**src/rtl/mem_stage.sv**
```systemverilog
// MIPS memory-access stage: data-memory request/ready handshake, MEM_WB register, MEM-side forwarding.
// Optional build macro MEM_ALIGN_CHECK_EN enables the misaligned-access trap.
module mem_stage #(
  parameter int unsigned MAX_WAIT = 15
) (
  input  logic        clk,
  input  logic        rst_n,
  input  logic [72:0] EX_MEM,
  output logic        dmem_req,
  output logic        dmem_we,
  output logic [31:0] dmem_addr,
  output logic [31:0] dmem_wdata,
  input  logic        dmem_ready,
  input  logic [31:0] dmem_rdata,
  output logic        mem_stall,
  output logic        MEM_RegWrite,
  output logic [4:0]  MEM_WriteRegister,
  output logic [31:0] MEM_RegWriteData,
  output logic [37:0] MEM_WB,
  output logic        mem_bus_err,
  output logic        mem_align_err,
  output logic        o_dbg_state,
  output logic [3:0]  o_dbg_wait_cnt
);

  localparam logic [3:0] LP_MAX_WAIT = 4'(MAX_WAIT);

  typedef enum logic {IDLE = 1'b0, WAIT = 1'b1} state_t;

  state_t      r_state, w_state_nxt;
  logic [3:0]  r_wait_cnt, w_wait_cnt_nxt;
  logic [37:0] r_mem_wb, w_mem_wb_nxt;
  logic        r_bus_err, w_bus_err_nxt;
  logic        w_acc, w_misalign, w_go, w_abort;
  logic [31:0] w_wb_data;

  // Handshake: dmem_req is held with a stable address/data until dmem_ready
  // is seen high in the same cycle (transfer) or the wait counter expires.
  assign w_acc = EX_MEM[69] | (EX_MEM[71:70] == 2'b01);

`ifdef MEM_ALIGN_CHECK_EN
  assign w_misalign = w_acc & (EX_MEM[33:32] != 2'b00);
`else
  assign w_misalign = 1'b0;
`endif

  assign w_go      = w_acc & ~w_misalign;
  assign w_abort   = (r_state == WAIT) & w_go & ~dmem_ready & (r_wait_cnt == LP_MAX_WAIT);
  assign w_wb_data = (EX_MEM[71:70] == 2'b01) ? dmem_rdata : EX_MEM[63:32];

  // Reset gates the request so an in-flight access is abandoned immediately.
  assign dmem_req   = w_go & rst_n;
  assign dmem_we    = EX_MEM[69];
  assign dmem_addr  = {EX_MEM[63:34], 2'b00};
  assign dmem_wdata = EX_MEM[31:0];
  assign mem_stall  = w_go & ~dmem_ready & ~w_abort & rst_n;

  assign MEM_RegWrite      = EX_MEM[72];
  assign MEM_WriteRegister = EX_MEM[68:64];
  assign MEM_RegWriteData  = EX_MEM[63:32];

  assign MEM_WB         = r_mem_wb;
  assign mem_bus_err    = r_bus_err;
  assign o_dbg_state    = r_state;
  assign o_dbg_wait_cnt = r_wait_cnt;

  always_comb begin
    w_state_nxt    = r_state;
    w_wait_cnt_nxt = r_wait_cnt;
    w_mem_wb_nxt   = {EX_MEM[72], EX_MEM[68:64], w_wb_data};
    w_bus_err_nxt  = 1'b0;
    if (w_misalign) begin
      w_mem_wb_nxt = '0;
    end
    case (r_state)
      IDLE: begin
        if (w_go && !dmem_ready) begin
          w_state_nxt    = WAIT;
          w_wait_cnt_nxt = 4'd1;
          w_mem_wb_nxt   = '0;
        end
      end
      WAIT: begin
        if (!w_go || dmem_ready) begin
          w_state_nxt    = IDLE;
          w_wait_cnt_nxt = 4'd0;
        end else if (w_abort) begin
          w_state_nxt    = IDLE;
          w_wait_cnt_nxt = 4'd0;
          w_bus_err_nxt  = 1'b1;
          w_mem_wb_nxt   = '0;
        end else begin
          w_wait_cnt_nxt = r_wait_cnt + 4'd1;
          w_mem_wb_nxt   = '0;
        end
      end
      default: begin
        w_state_nxt    = IDLE;
        w_wait_cnt_nxt = 4'd0;
      end
    endcase
  end

  always_ff @(posedge clk or negedge rst_n) begin
    if (!rst_n) begin
      r_state    <= IDLE;
      r_wait_cnt <= 4'd0;
      r_mem_wb   <= '0;
      r_bus_err  <= 1'b0;
    end else begin
      r_state    <= w_state_nxt;
      r_wait_cnt <= w_wait_cnt_nxt;
      r_mem_wb   <= w_mem_wb_nxt;
      r_bus_err  <= w_bus_err_nxt;
    end
  end

`ifdef MEM_ALIGN_CHECK_EN
  logic r_align_err;

  always_ff @(posedge clk or negedge rst_n) begin
    if (!rst_n) begin
      r_align_err <= 1'b0;
    end else begin
      r_align_err <= w_misalign;
    end
  end

  assign mem_align_err = r_align_err;
`else
  assign mem_align_err = 1'b0;
`endif

endmodule
```
**config.mk**
```make
export PLATFORM = asap7
export DESIGN_NAME = mem_stage
export DESIGN_NICKNAME = d
export VERILOG_FILES = /design/src/rtl/mem_stage.sv
export SDC_FILE = /design/constraint.sdc
export NUM_CORES = 1
export LEC_CHECK = 0
export BUFFER_PORTS_ARGS = -buffer_cell BUFx4_ASAP7_75t_R
export CAP_MARGIN = 15
export CORE_ASPECT_RATIO = 1.2
export CORE_MARGIN = 1.2
export CORE_UTILIZATION = 45
export CORNER = TC
export CTS_BUF_LIST = BUFx8_ASAP7_75t_R
export CTS_CLUSTER_SIZE = 25
export DETAILED_ROUTE_END_ITERATION = 8
export GPL_ROUTABILITY_DRIVEN = 1
export GPL_TIMING_DRIVEN = 0
export PLACE_DENSITY = 0.89
export SLEW_MARGIN = 20
export SYNTH_ARGS = -nofsm -noshare
export SYNTH_HDL_FRONTEND = slang
export SYNTH_SLANG_ARGS = --single-unit
```
**constraint.sdc**
```tcl
# times in ps, capacitances in fF
create_clock -name clk -period 530 [get_ports clk]
set_input_delay 79.5 -clock clk [delete_from_list [all_inputs] [get_ports clk]]
set_output_delay 79.5 -clock clk [all_outputs]
set_load 2 [all_outputs]
```
==> metrics.md, run 1 <==
| Metric | Value |
|---|---|
| Status | complete, no violations |
| Peak supply drop | 1.52 mV |
| Crit path max fanout | 5 |
| Routed M2 length | 324 um |
| Synth unique cells | 21 |
| Max Slew Vio Count | 0 |
| First drt pass iteration count | 4 |
| Clock Tree Buf Depth | 2 |
| Vias per cell | 5.25 |
| Total track usage | 0.100 |
| Final Wtd Congestion | 0.548 |
| Synthesis Warnings | 1 |
| Full die area | 139 um^2 |
| Commonest non-fill, non-tap cell in the layout | BUFx4 |
| RSZ-0062 raised after global routing | false |
| Worst-Margin Slew | 118 ps |
| Clock Latency Late Sink | 47 ps |
| Initial Util | 0.468 |
| Residual DRC count | 0 |
| Layout Cells excl Fill | 684 |
| Leak | 57.4 nW |
| Final Critical Period | 354 ps |
| Post-layout net count | 717 |
| Power Dens Cells | 3950 mW/mm^2 |
| Register area share after synthesis | 0.421 |
| Post-Syn Area | 39.6 um^2 |
| CTS tree | done |
| Total routed wirelength | 1150 um |
| Syn-to-layout area delta | 70.5% |
| Setup crit start kind | flop |
| Wirelength per Cell | 1.68 um |
| Total of max-cap violations | 0 |
| DR WL M3 | 571 um |
| Slew headroom | 0.631 |
| Count of final hold-check violations | 0 |
| I/O pins | 258 |
| Worst-path clk slew | 16 ps |
| Mapped Cells | 335 |
| Setup violations, final | 0 |
| Worst EP required | 451 ps |
| Hold_ws | 48.4 ps |
| Die width | 11.0 um |
| H-tree levels | 2 |
| Avg Inst Size Synth | 0.118 um^2 |
| Crit Path Class | flop to output port |
| Hpwl dp | 1050 um |
| F_max | 2.82 GHz |
| Setup Fix Bufs, Post-CTS | 0 |
| Vias in the first global route | 3788 |
| Worst hold path type | primary input to asynchronous set/reset pin |
| Fill cells | 426 |
| Most frequent cells in the layout | BUFx4 (222), BUFx2 (115), INVx1 (47) |
| CP arrival | 275 ps |
| Sink Count | 44 |
| Reg area | 16.7 um^2 |
| Clk_skew | 0.212 ps |
| PostCTS Resize Cnt | 0 |
| Antenna cell count | 0 |
| Root buffer cell | BUFx8 |
| 1st-iter DRT viols | 65 |
| First-pass GRT wire length | 1810 um |
| M4 wire length | 135 um |
| Sum Neg Setup Slack | 0 ps |
| Port bufs | 222 |
| Core ar. | 84.7 um^2 |
| Share of cells above drive strength 1 | 0.641 |
| Placed instance count | 676 |
| Largest net degree at the start of global routing | 47 |
| CP endpoint kind | output port |
| Row Count | 37 |
| Total CTS buffers | 5 |
| Gr ovfl total | 0 |
| # hold bufs at CTS | 0 |
| Fin crit share | 0.669 |
| Die H | 12.7 um |
| #FFs+latches synth | 44 |
| Multi-input combinational cell area | 11.9 um^2 |
| Vias | 3591 |
| Post-detailed-route count of antenna-violating nets | 0 |
[synth_stat cells]
library cell	count	area [um^2]
AND2x2	32	2.80
AND2x4	10	1.46
AND3x1	34	2.97
AND4x1	2	0.204
AO21x1	34	2.97
AO221x1	2	0.292
AO22x1	1	0.131
AOI21x1	1	0.117
BUFx12f	1	0.262
BUFx2	115	8.38
BUFx6f	2	0.292
DFFASRHQNx1	44	16.7
INVx1	45	1.97
INVx3	1	0.0729
NAND2x1	1	0.0875
NAND2x2	1	0.146
NOR2x1	4	0.350
OR3x1	2	0.175
TIEHIx1	1	0.0437
TIELOx1	1	0.0437
XNOR2x2	1	0.160
[path summary, 6_finish.rpt]
kind | startpoint | to | slack, ps | cells past startpoint
worst max-delay path | o_dbg_wait_cnt[0]$_DFFE_PN0P_ | mem_stall | 176 | 5
worst min-delay path | rst_n | o_dbg_wait_cnt[1]$_DFFE_PN0P_ | 48 | 1
worst max register to register | o_dbg_wait_cnt[0]$_DFFE_PN0P_ | o_dbg_wait_cnt[3]$_DFFE_PN0P_ | 345 | 3
max in group asynchronous | rst_n | MEM_WB[5]$_DFF_PN0_ | 450 | 1
min in group clk | EX_MEM[66] | MEM_WB[34]$_DFF_PN0_ | 59 | 2
worst min register to register | o_dbg_wait_cnt[3]$_DFFE_PN0P_ | mem_bus_err$_DFF_PN0_ | 76 | 2
[where the power goes]
group,internal [W],total [W],switching [W],leakage [nW]
clock,0.0000391,0.0000695,0.0000304,1.48
combinational,0.0000690,0.000113,0.0000441,48.7
sequential,0.0000807,0.0000839,0.00000327,7.25
[logic make-up (layout without fill, tap and decap cells)]
group,Yosys count,count (layout),share of synthesized area
AOI/OAI and AO/OA,38,38,0.0887
buffers and inverters,164,394,0.277
and+or+nand+nor,86,86,0.207
other,2,47,0.00221
xor gates and xnor gates,1,1,0.00405
DFF,44,44,0.421
[sequential cells by signal (all words and copies together) (netlist names)]
signal,count
mem_bus_err,1
MEM_WB,38
o_dbg_wait_cnt,4
o_dbg_state,1
[metal layers]
metal | GRT usage | part of all wire
M7 | 0 | 0
M6 | 0 | 0
M5 | 0.0581 | 0.10
M4 | 0.0494 | 0.12
M3 | 0.214 | 0.50
M2 | 0.169 | 0.28
[stage by stage]
stage	worst slack (ps)	util	cell area, um^2	power [W]
after floorplan	267	-	41.6	0.000141
after global placement	214	0.784	66.4	0.000198
after detailed placement	213	0.784	66.4	0.000200
after CTS	175	0.797	67.5	0.000268
after global routing	168	0.797	67.5	0.000276
final	176	0.797	67.5	0.000267
[worst max-delay path, cell delays in order (launching register included)]
cell and delay, ps:
DFFASRHQNx1 76, OR3x1 41, OR3x1 37, AND3x1 25, AND2x4 20, BUFx4 27
[layout make-up]
type	count	share of cell area
Sequential cell	44	0.247
Clock buffer	6	0.0155
Timing Repair Buffer	222	0.335
Buffer	118	0.132
Tie cell	47	0.0304
Tap cell	74	0.0320
Clock inverter	2	0.00130
Inverter	46	0.0302
Multi-Input combinational cell	125	0.176
No activity file was read; power rests on OpenSTA's default activity.
==> run 2, diff against run 1 <==
--- a/config.mk
+++ b/config.mk
@@ -9,14 +9,14 @@
 export CAP_MARGIN = 15
 export CORE_ASPECT_RATIO = 1.2
 export CORE_MARGIN = 1.2
-export CORE_UTILIZATION = 45
+export CORE_UTILIZATION = 38
 export CORNER = TC
 export CTS_BUF_LIST = BUFx8_ASAP7_75t_R
 export CTS_CLUSTER_SIZE = 25
 export DETAILED_ROUTE_END_ITERATION = 8
 export GPL_ROUTABILITY_DRIVEN = 1
 export GPL_TIMING_DRIVEN = 0
-export PLACE_DENSITY = 0.89
+export PLACE_DENSITY = 0.8
 export SLEW_MARGIN = 20
 export SYNTH_ARGS = -nofsm -noshare
 export SYNTH_HDL_FRONTEND = slang
==> constraint.sdc (replaced) <==
# times in ps, capacitances in fF
create_clock -name clk -period 318 [get_ports clk]
set_input_delay 47.7 -clock clk [delete_from_list [all_inputs] [get_ports clk]]
set_output_delay 47.7 -clock clk [all_outputs]
set_load 2 [all_outputs]
==> run 2 against run 1 <==
Total power up 63%. Routed wire length up 2.6%. Clock power up 53%. Non-clock buffer count grew 4. Register-to-register slack got worse by 230 ps. Via count is 1.1% higher. Critical path type unchanged. Largest power group unchanged.
==> metrics.md, run 2 (synthesis results as in run 1) <==
| Metric | Value |
|---|---|
| CP endpoint kind | output port |
| Worst EP required | 270 ps |
| Root buffer cell | BUFx8 |
| Syn-to-layout area delta | 71.3% |
| Power Dens Cells | 6420 mW/mm^2 |
| Hpwl dp | 1070 um |
| Worst-path clk slew | 16 ps |
| Port bufs | 222 |
| I/O pins | 258 |
| Row Count | 40 |
| Wirelength per Cell | 1.71 um |
| CTS tree | done |
| Most Frequent Cell on Critical Path | OR3x1 |
| Share of cells above drive strength 1 | 0.645 |
| Largest net degree at the start of global routing | 47 |
| Max stage delay on crit path | 73 ps |
| Switching part of the total | 0.299 |
| Post-DP Area | 66.6 um^2 |
| Status | complete, no violations |
| CP max stage cell | DFFASRHQNx1 |
| 1st-iter DRT viols | 82 |
| Post-detailed-route count of antenna-violating nets | 0 |
| Layout Cells excl Fill | 692 |
| Initial Util | 0.397 |
| Worst-Margin Slew | 110 ps |
| Combinational Power Share | 0.438 |
| Vias per cell | 5.24 |
| Antenna cell count | 0 |
| Crit Path Class | flop to output port |
| Core ar. | 99.7 um^2 |
| Total track usage | 0.0886 |
| Die H | 13.6 um |
| Setup crit start kind | flop |
| Count of final hold-check violations | 0 |
| Gr ovfl total | 0 |
| Fin crit share | 0.984 |
| Max Slew Vio Count | 0 |
| Clock share of power | 0.243 |
| Die width | 11.7 um |
| Delay-heaviest family, CP | simple AND/OR/NAND/NOR gates |
| Placed instance count | 682 |
| Commonest non-fill, non-tap cell in the layout | BUFx4 |
| F_max | 3.19 GHz |
| Total routed wirelength | 1180 um |
| Post-layout net count | 721 |
| CP arrival | 265 ps |
| Internal power | 0.000305 W |
| Hold_ws | 17.4 ps |
| Slew headroom | 0.657 |
| Most frequent cells in the layout | BUFx4 (222), BUFx2 (115), INVx1 (45) |
| # hold bufs at CTS | 0 |
| Residual DRC count | 0 |
| Design area | 67.9 um^2 |
| Vias | 3629 |
| H-tree levels | 2 |
| Flop pwr share | 0.319 |
| Total CTS buffers | 5 |
| Clk_skew | 2.30 ps |
| Critical Path, Cell by Cell | OR3x1 > OR3x1 > AND3x1 > AND2x4 > BUFx4 |
| Peak supply drop | 2.59 mV |
| Final Wtd Congestion | 0.543 |
| Sum Neg Setup Slack | 0 ps |
| First drt pass iteration count | 3 |
| Vias in the first global route | 3705 |
| Final Critical Period | 313 ps |
| Crit path max fanout | 4 |
| PostCTS Resize Cnt | 0 |
| Total of max-cap violations | 0 |
| Full die area | 159 um^2 |
| First-pass GRT wire length | 1790 um |
| Leak | 57.9 nW |
| R2r worst-path depth | 4 |
| Sink Count | 44 |
| Max reg flops | 38 |
| Worst hold path type | primary input to asynchronous set/reset pin |
| Worst Path Buf+Inv | 1 |
| Clock Tree Buf Depth | 2 |
| Clock Latency Late Sink | 48 ps |
| Switching pwr | 0.000130 W |
| CP Depth | 5 |
| Setup violations, final | 0 |
run 2: cell count changes in the layout (fill, tap and decap cells not counted):
cell / change
BUFx3: +4
BUFx8: -1
INVx1: -2
INVx3: +1
run 2: final cells by class:
cell class,instances,area (um^2)
buffer,118,8.94
multi-input combinational,125,11.9
tap,80,2.33
sequential,44,16.7
fill,586,31.9
timing repair buffer,226,23.0
clock inverter,1,0.0729
clock buffer,5,0.875
tie,47,2.06
inverter,46,2.04
run 2: power by group through the flow:
stage | Clock [W] | Combinational, W | Sequential (W)
after floorplan | 0 | 0.0000935 | 0.000142
after global placement | 0 | 0.000188 | 0.000142
after detailed placement | 0 | 0.000190 | 0.000143
after CTS | 0.000107 | 0.000193 | 0.000139
after global routing | 0.000112 | 0.000199 | 0.000139
final | 0.000106 | 0.000191 | 0.000139
run 2: what timing repair did:
item                                    in CTS  in global routing
endpoints found under the setup margin       1                  1
setup buffers                                2                  2
pin swaps                                    0                  3
run 2: worst paths after layout:
kind	from	slack, ps	end
hold reg to reg	o_dbg_state$_DFF_PN0_	74	o_dbg_wait_cnt[0]$_DFFE_PN0P_
setup / recovery	o_dbg_wait_cnt[1]$_DFFE_PN0P_	5	mem_stall
min in group clk	EX_MEM[72]	27	MEM_WB[37]$_DFF_PN0_
setup reg to reg	o_dbg_wait_cnt[1]$_DFFE_PN0P_	119	o_dbg_wait_cnt[3]$_DFFE_PN0P_
hold / removal	rst_n	17	MEM_WB[23]$_DFF_PN0_
max in group asynchronous	rst_n	270	MEM_WB[10]$_DFF_PN0_
run 2: worst register-to-register path: stages, from the launching register on:
cell         delay, ps
DFFASRHQNx1         73
OR3x1               40
BUFx3               21
XNOR2x2             27
AO22x1              21
run 2: stage by stage:
stage	total power, W	worst slack, ps	util
after floorplan	0.000235	86.9	-
after global placement	0.000331	55.0	0.668
after detailed placement	0.000333	54.0	0.668
after CTS	0.000439	0.696	0.679
after global routing	0.000451	-0.564	0.681
final	0.000436	4.96	0.681
run 2: metal layers:
layer | GRT usage | wire (um)
M2 | 0.137 | 309
M5 | 0.0572 | 151
M7 | 0 | 0
M3 | 0.188 | 563
M6 | 0 | 0
M4 | 0.0543 | 156
==> run 3, diff against run 2 <==
==> config.mk (replaced) <==
export PLATFORM = asap7
export DESIGN_NAME = mem_stage
export DESIGN_NICKNAME = d
export VERILOG_FILES = /design/src/rtl/mem_stage.sv
export SDC_FILE = /design/constraint.sdc
export NUM_CORES = 1
export LEC_CHECK = 0
export ABC_AREA = 1
export CAP_MARGIN = 15
export CORE_ASPECT_RATIO = 1.2
export CORE_MARGIN = 1.2
export CORE_UTILIZATION = 56
export CORNER = TC
export CTS_BUF_LIST = BUFx8_ASAP7_75t_R
export CTS_CLUSTER_SIZE = 25
export DETAILED_ROUTE_END_ITERATION = 8
export DONT_BUFFER_PORTS = 1
export GPL_ROUTABILITY_DRIVEN = 1
export GPL_TIMING_DRIVEN = 0
export PLACE_DENSITY = 0.77
export SLEW_MARGIN = 20
export SYNTH_ARGS = -nofsm -noshare
export SYNTH_HDL_FRONTEND = slang
export SYNTH_SLANG_ARGS = --single-unit
==> run 3 against run 2 <==
Maximum frequency grew 13%. Total power shrank 16%. Sequential cell count is the same. Final cell count shrank 32%. Sequential power is essentially flat. Clock skew shrank 0.27 ps. Cell area shrank 32%. Critical path depth shrank 1. Routed wire length shrank 18%. Largest cell class is now sequential cells.
==> metrics.md, run 3 <==
| Metric | Value |
|---|---|
| Most frequent cells in the layout | BUFx2 (118), OA21x2 (64), INVx1 (51) |
| Async set or reset register ratio after synthesis | 1.00 |
| Sum Neg Setup Slack | 0 ps |
| Delay-heaviest family, CP | simple AND/OR/NAND/NOR gates |
| Switching part of the total | 0.316 |
| Post-detailed-route count of antenna-violating nets | 0 |
| Flop pwr share | 0.386 |
| Core ar. | 70.9 um^2 |
| Gr ovfl total | 0 |
| Total CTS buffers | 5 |
| Register area share after synthesis | 0.407 |
| Share of cells above drive strength 1 | 0.518 |
| 1st-iter DRT viols | 31 |
| Slew headroom | 0.420 |
| FF-to-FF setup slack | 132 ps |
| Switching pwr | 0.000116 W |
| CTS tree | done |
| CP max stage cell | DFFASRHQNx1 |
| DR WL M3 | 393 um |
| CP arrival | 229 ps |
| Die H | 11.8 um |
| Post-layout net count | 507 |
| Setup crit start kind | flop |
| First-pass GRT wire length | 1380 um |
| Hpwl dp | 850 um |
| Combinational Power Share | 0.301 |
| Count leader, synth | BUFx2 |
| Die width | 10.2 um |
| Final Wtd Congestion | 0.560 |
| Root buffer cell | BUFx8 |
| Setup violations, final | 0 |
| Total track usage | 0.0923 |
| Clock share of power | 0.314 |
| Status | complete, no violations |
| Clock Tree Buf Depth | 2 |
| Worst-path clk slew | 16 ps |
| Row Count | 34 |
| Clk_skew | 2.03 ps |
| Sink Count | 44 |
| Hold_ws | 1.07 ps |
| Compound-gate portion of the synthesized area | 0.179 |
| Commonest non-fill, non-tap cell in the layout | BUFx2 |
| Vias per cell | 5.89 |
| Total routed wirelength | 966 um |
| Simple-gate area share of the yosys netlist | 0.124 |
| Leak | 31.4 nW |
| Worst-Margin Slew | 185 ps |
| Wirelength per Cell | 2.06 um |
| I/O pins | 258 |
| Hold depth | 1 |
| Peak supply drop | 2.15 mV |
| Largest net degree at the start of global routing | 45 |
| Count of final hold-check violations | 0 |
| Post-Syn Area | 41.0 um^2 |
| Fin crit share | 0.869 |
| Share of the synthesized area in the top cell type | 0.407 |
| Min-Delay Endpoint | MEM_WB[32]$_DFF_PN0_ |
| Max stage delay on crit path | 75 ps |
| Vias | 2757 |
| Avg Inst Size Synth | 0.119 um^2 |
| Max Slew Vio Count | 0 |
| Port bufs | 0 |
| Clock Latency Late Sink | 47 ps |
| Full die area | 120 um^2 |
| Setup Fix Bufs, Post-CTS | 0 |
| Worst Path Buf+Inv | 0 |
| Syn-to-layout area delta | 12.8% |
| Worst hold path type | primary input to flop |
| Mapped Cells | 345 |
| First drt pass iteration count | 3 |
| Adder-cell share of the synthesized area | 0 |
| Top area cells in the synthesized netlist | DFFASRHQNx1 (41%), BUFx2 (21%), OA21x2 (16%), AND3x1 (7.0%), INVx1 (5.2%) |
| Largest area contributor in the netlist | DFFASRHQNx1 |
| Reg2Reg Capture Point | o_dbg_wait_cnt[2]$_DFFE_PN0P_ |
| Routed M2 length | 235 um |
| Worst EP required | 270 ps |
| #FFs+latches synth | 44 |
| CP endpoint kind | output port |
| Critical Path, Cell by Cell | NOR2x1 > AND2x2 > NAND2x1 > AND3x1 |
| Crit path max fanout | 4 |
| Synth unique cells | 19 |
| Hold Crit Start | EX_MEM[64] |
| Main combinational cell family by area after synthesis | buffers and inverters |
| Total of max-cap violations | 0 |
| Synthesis Warnings | 1 |
| Top sig layer | M5 |
| Vias in the first global route | 2884 |
| R2r worst-path depth | 4 |
| RSZ-0062 raised after global routing | false |
| Initial Util | 0.579 |
| Commonest cells in the netlist | BUFx2 (116), OA21x2 (64), INVx1 (49) |
| Final Critical Period | 276 ps |
| Residual DRC count | 0 |
| Post-synthesis xor/xnor area fraction | 0.00782 |
| Internal power | 0.000251 W |
| H-tree levels | 2 |
| Antenna cell count | 0 |
| F_max | 3.62 GHz |
| R2r startpoint | o_dbg_wait_cnt[0]$_DFFE_PN0P_ |
| Power Dens Cells | 7950 mW/mm^2 |
| Max reg flops | 38 |
| Crit Path Class | flop to output port |
| Core Util, Final | 0.652 |
| M4 wire length | 210 um |
| Top FF cell, synth | DFFASRHQNx1 |
==> run 3: cell count changes in the layout (fill, tap and decap cells not counted), sizes merged, moves of 5 or more <==
cell   before  now
AO21       34    0
AND2       42    9
OA21        0   64
BUF       349  129
INV        47   53
AOI21       1    6
==> run 3: what timing repair did <==
item / in CTS / in global routing
resized for setup: 0 / 0
hold endpoints to repair: 44 / 1
setup endpoints to repair: 0 / 0
hold buffers: 1 / 1
==> run 3: worst max path at each step <==
stage                endpoint  slack (ps)                     startpoint  depth (start not counted)
finish              mem_stall          42  o_dbg_wait_cnt[0]$_DFFE_PN0P_                          4
global route        mem_stall          33  o_dbg_wait_cnt[0]$_DFFE_PN0P_                          4
CTS                 mem_stall          40  o_dbg_wait_cnt[0]$_DFFE_PN0P_                          4
detailed placement  mem_stall          94  o_dbg_wait_cnt[0]$_DFFE_PN0P_                          4
global placement    mem_stall          96  o_dbg_wait_cnt[0]$_DFFE_PN0P_                          4
floorplan           mem_stall         104  o_dbg_wait_cnt[0]$_DFFE_PN0P_                          4
==> run 3: power by group through the flow <==
stage                     sequential, W  clock [W]  combinational [W]
after detailed placement       0.000145          0           0.000108
after CTS                      0.000142   0.000116           0.000111
after global routing           0.000142   0.000121           0.000116
after floorplan                0.000144          0          0.0000998
final                          0.000142   0.000115           0.000111
after global placement         0.000144          0           0.000107
==> run 3: per-stage QoR <==
step                area, um^2  cells  setup WS [ps]  total power (W)
CTS                       46.2    467           40.4         0.000369
global placement          45.0    458           95.6         0.000252
detailed placement        45.0    458           93.7         0.000253
floorplan                 43.0    390            104         0.000244
global route              46.2    468           33.3         0.000379
finish                    46.2    468           41.7         0.000367
==> run 3: final cells by class <==
type                       instances  area, um^2
clock buffer                       6        1.05
clock inverter                     2      0.0875
tie                               47        2.06
fill                             403        24.6
buffer                           121        9.19
inverter                          51        2.30
sequential                        44        16.7
timing repair buffer               2       0.146
multi-input combinational        127        12.8
tap                               68        1.98
==> run 3: cell families after synthesis <==
| kind of cell | after synthesis |
|---|---|
| compound gates | 71 |
| xor+xnor | 2 |
| buf+inv | 172 |
| flops | 44 |
| other cells | 2 |
| simple gates | 54 |
==> run 3: routing by layer <==
layer | track usage | vias to the layer above
M2 | 0.145 | 1287
M5 | 0.0613 | 0
M6 | 0 | 0
M1 | - | 1026
M7 | 0 | -
M3 | 0.171 | 312
M4 | 0.0848 | 132
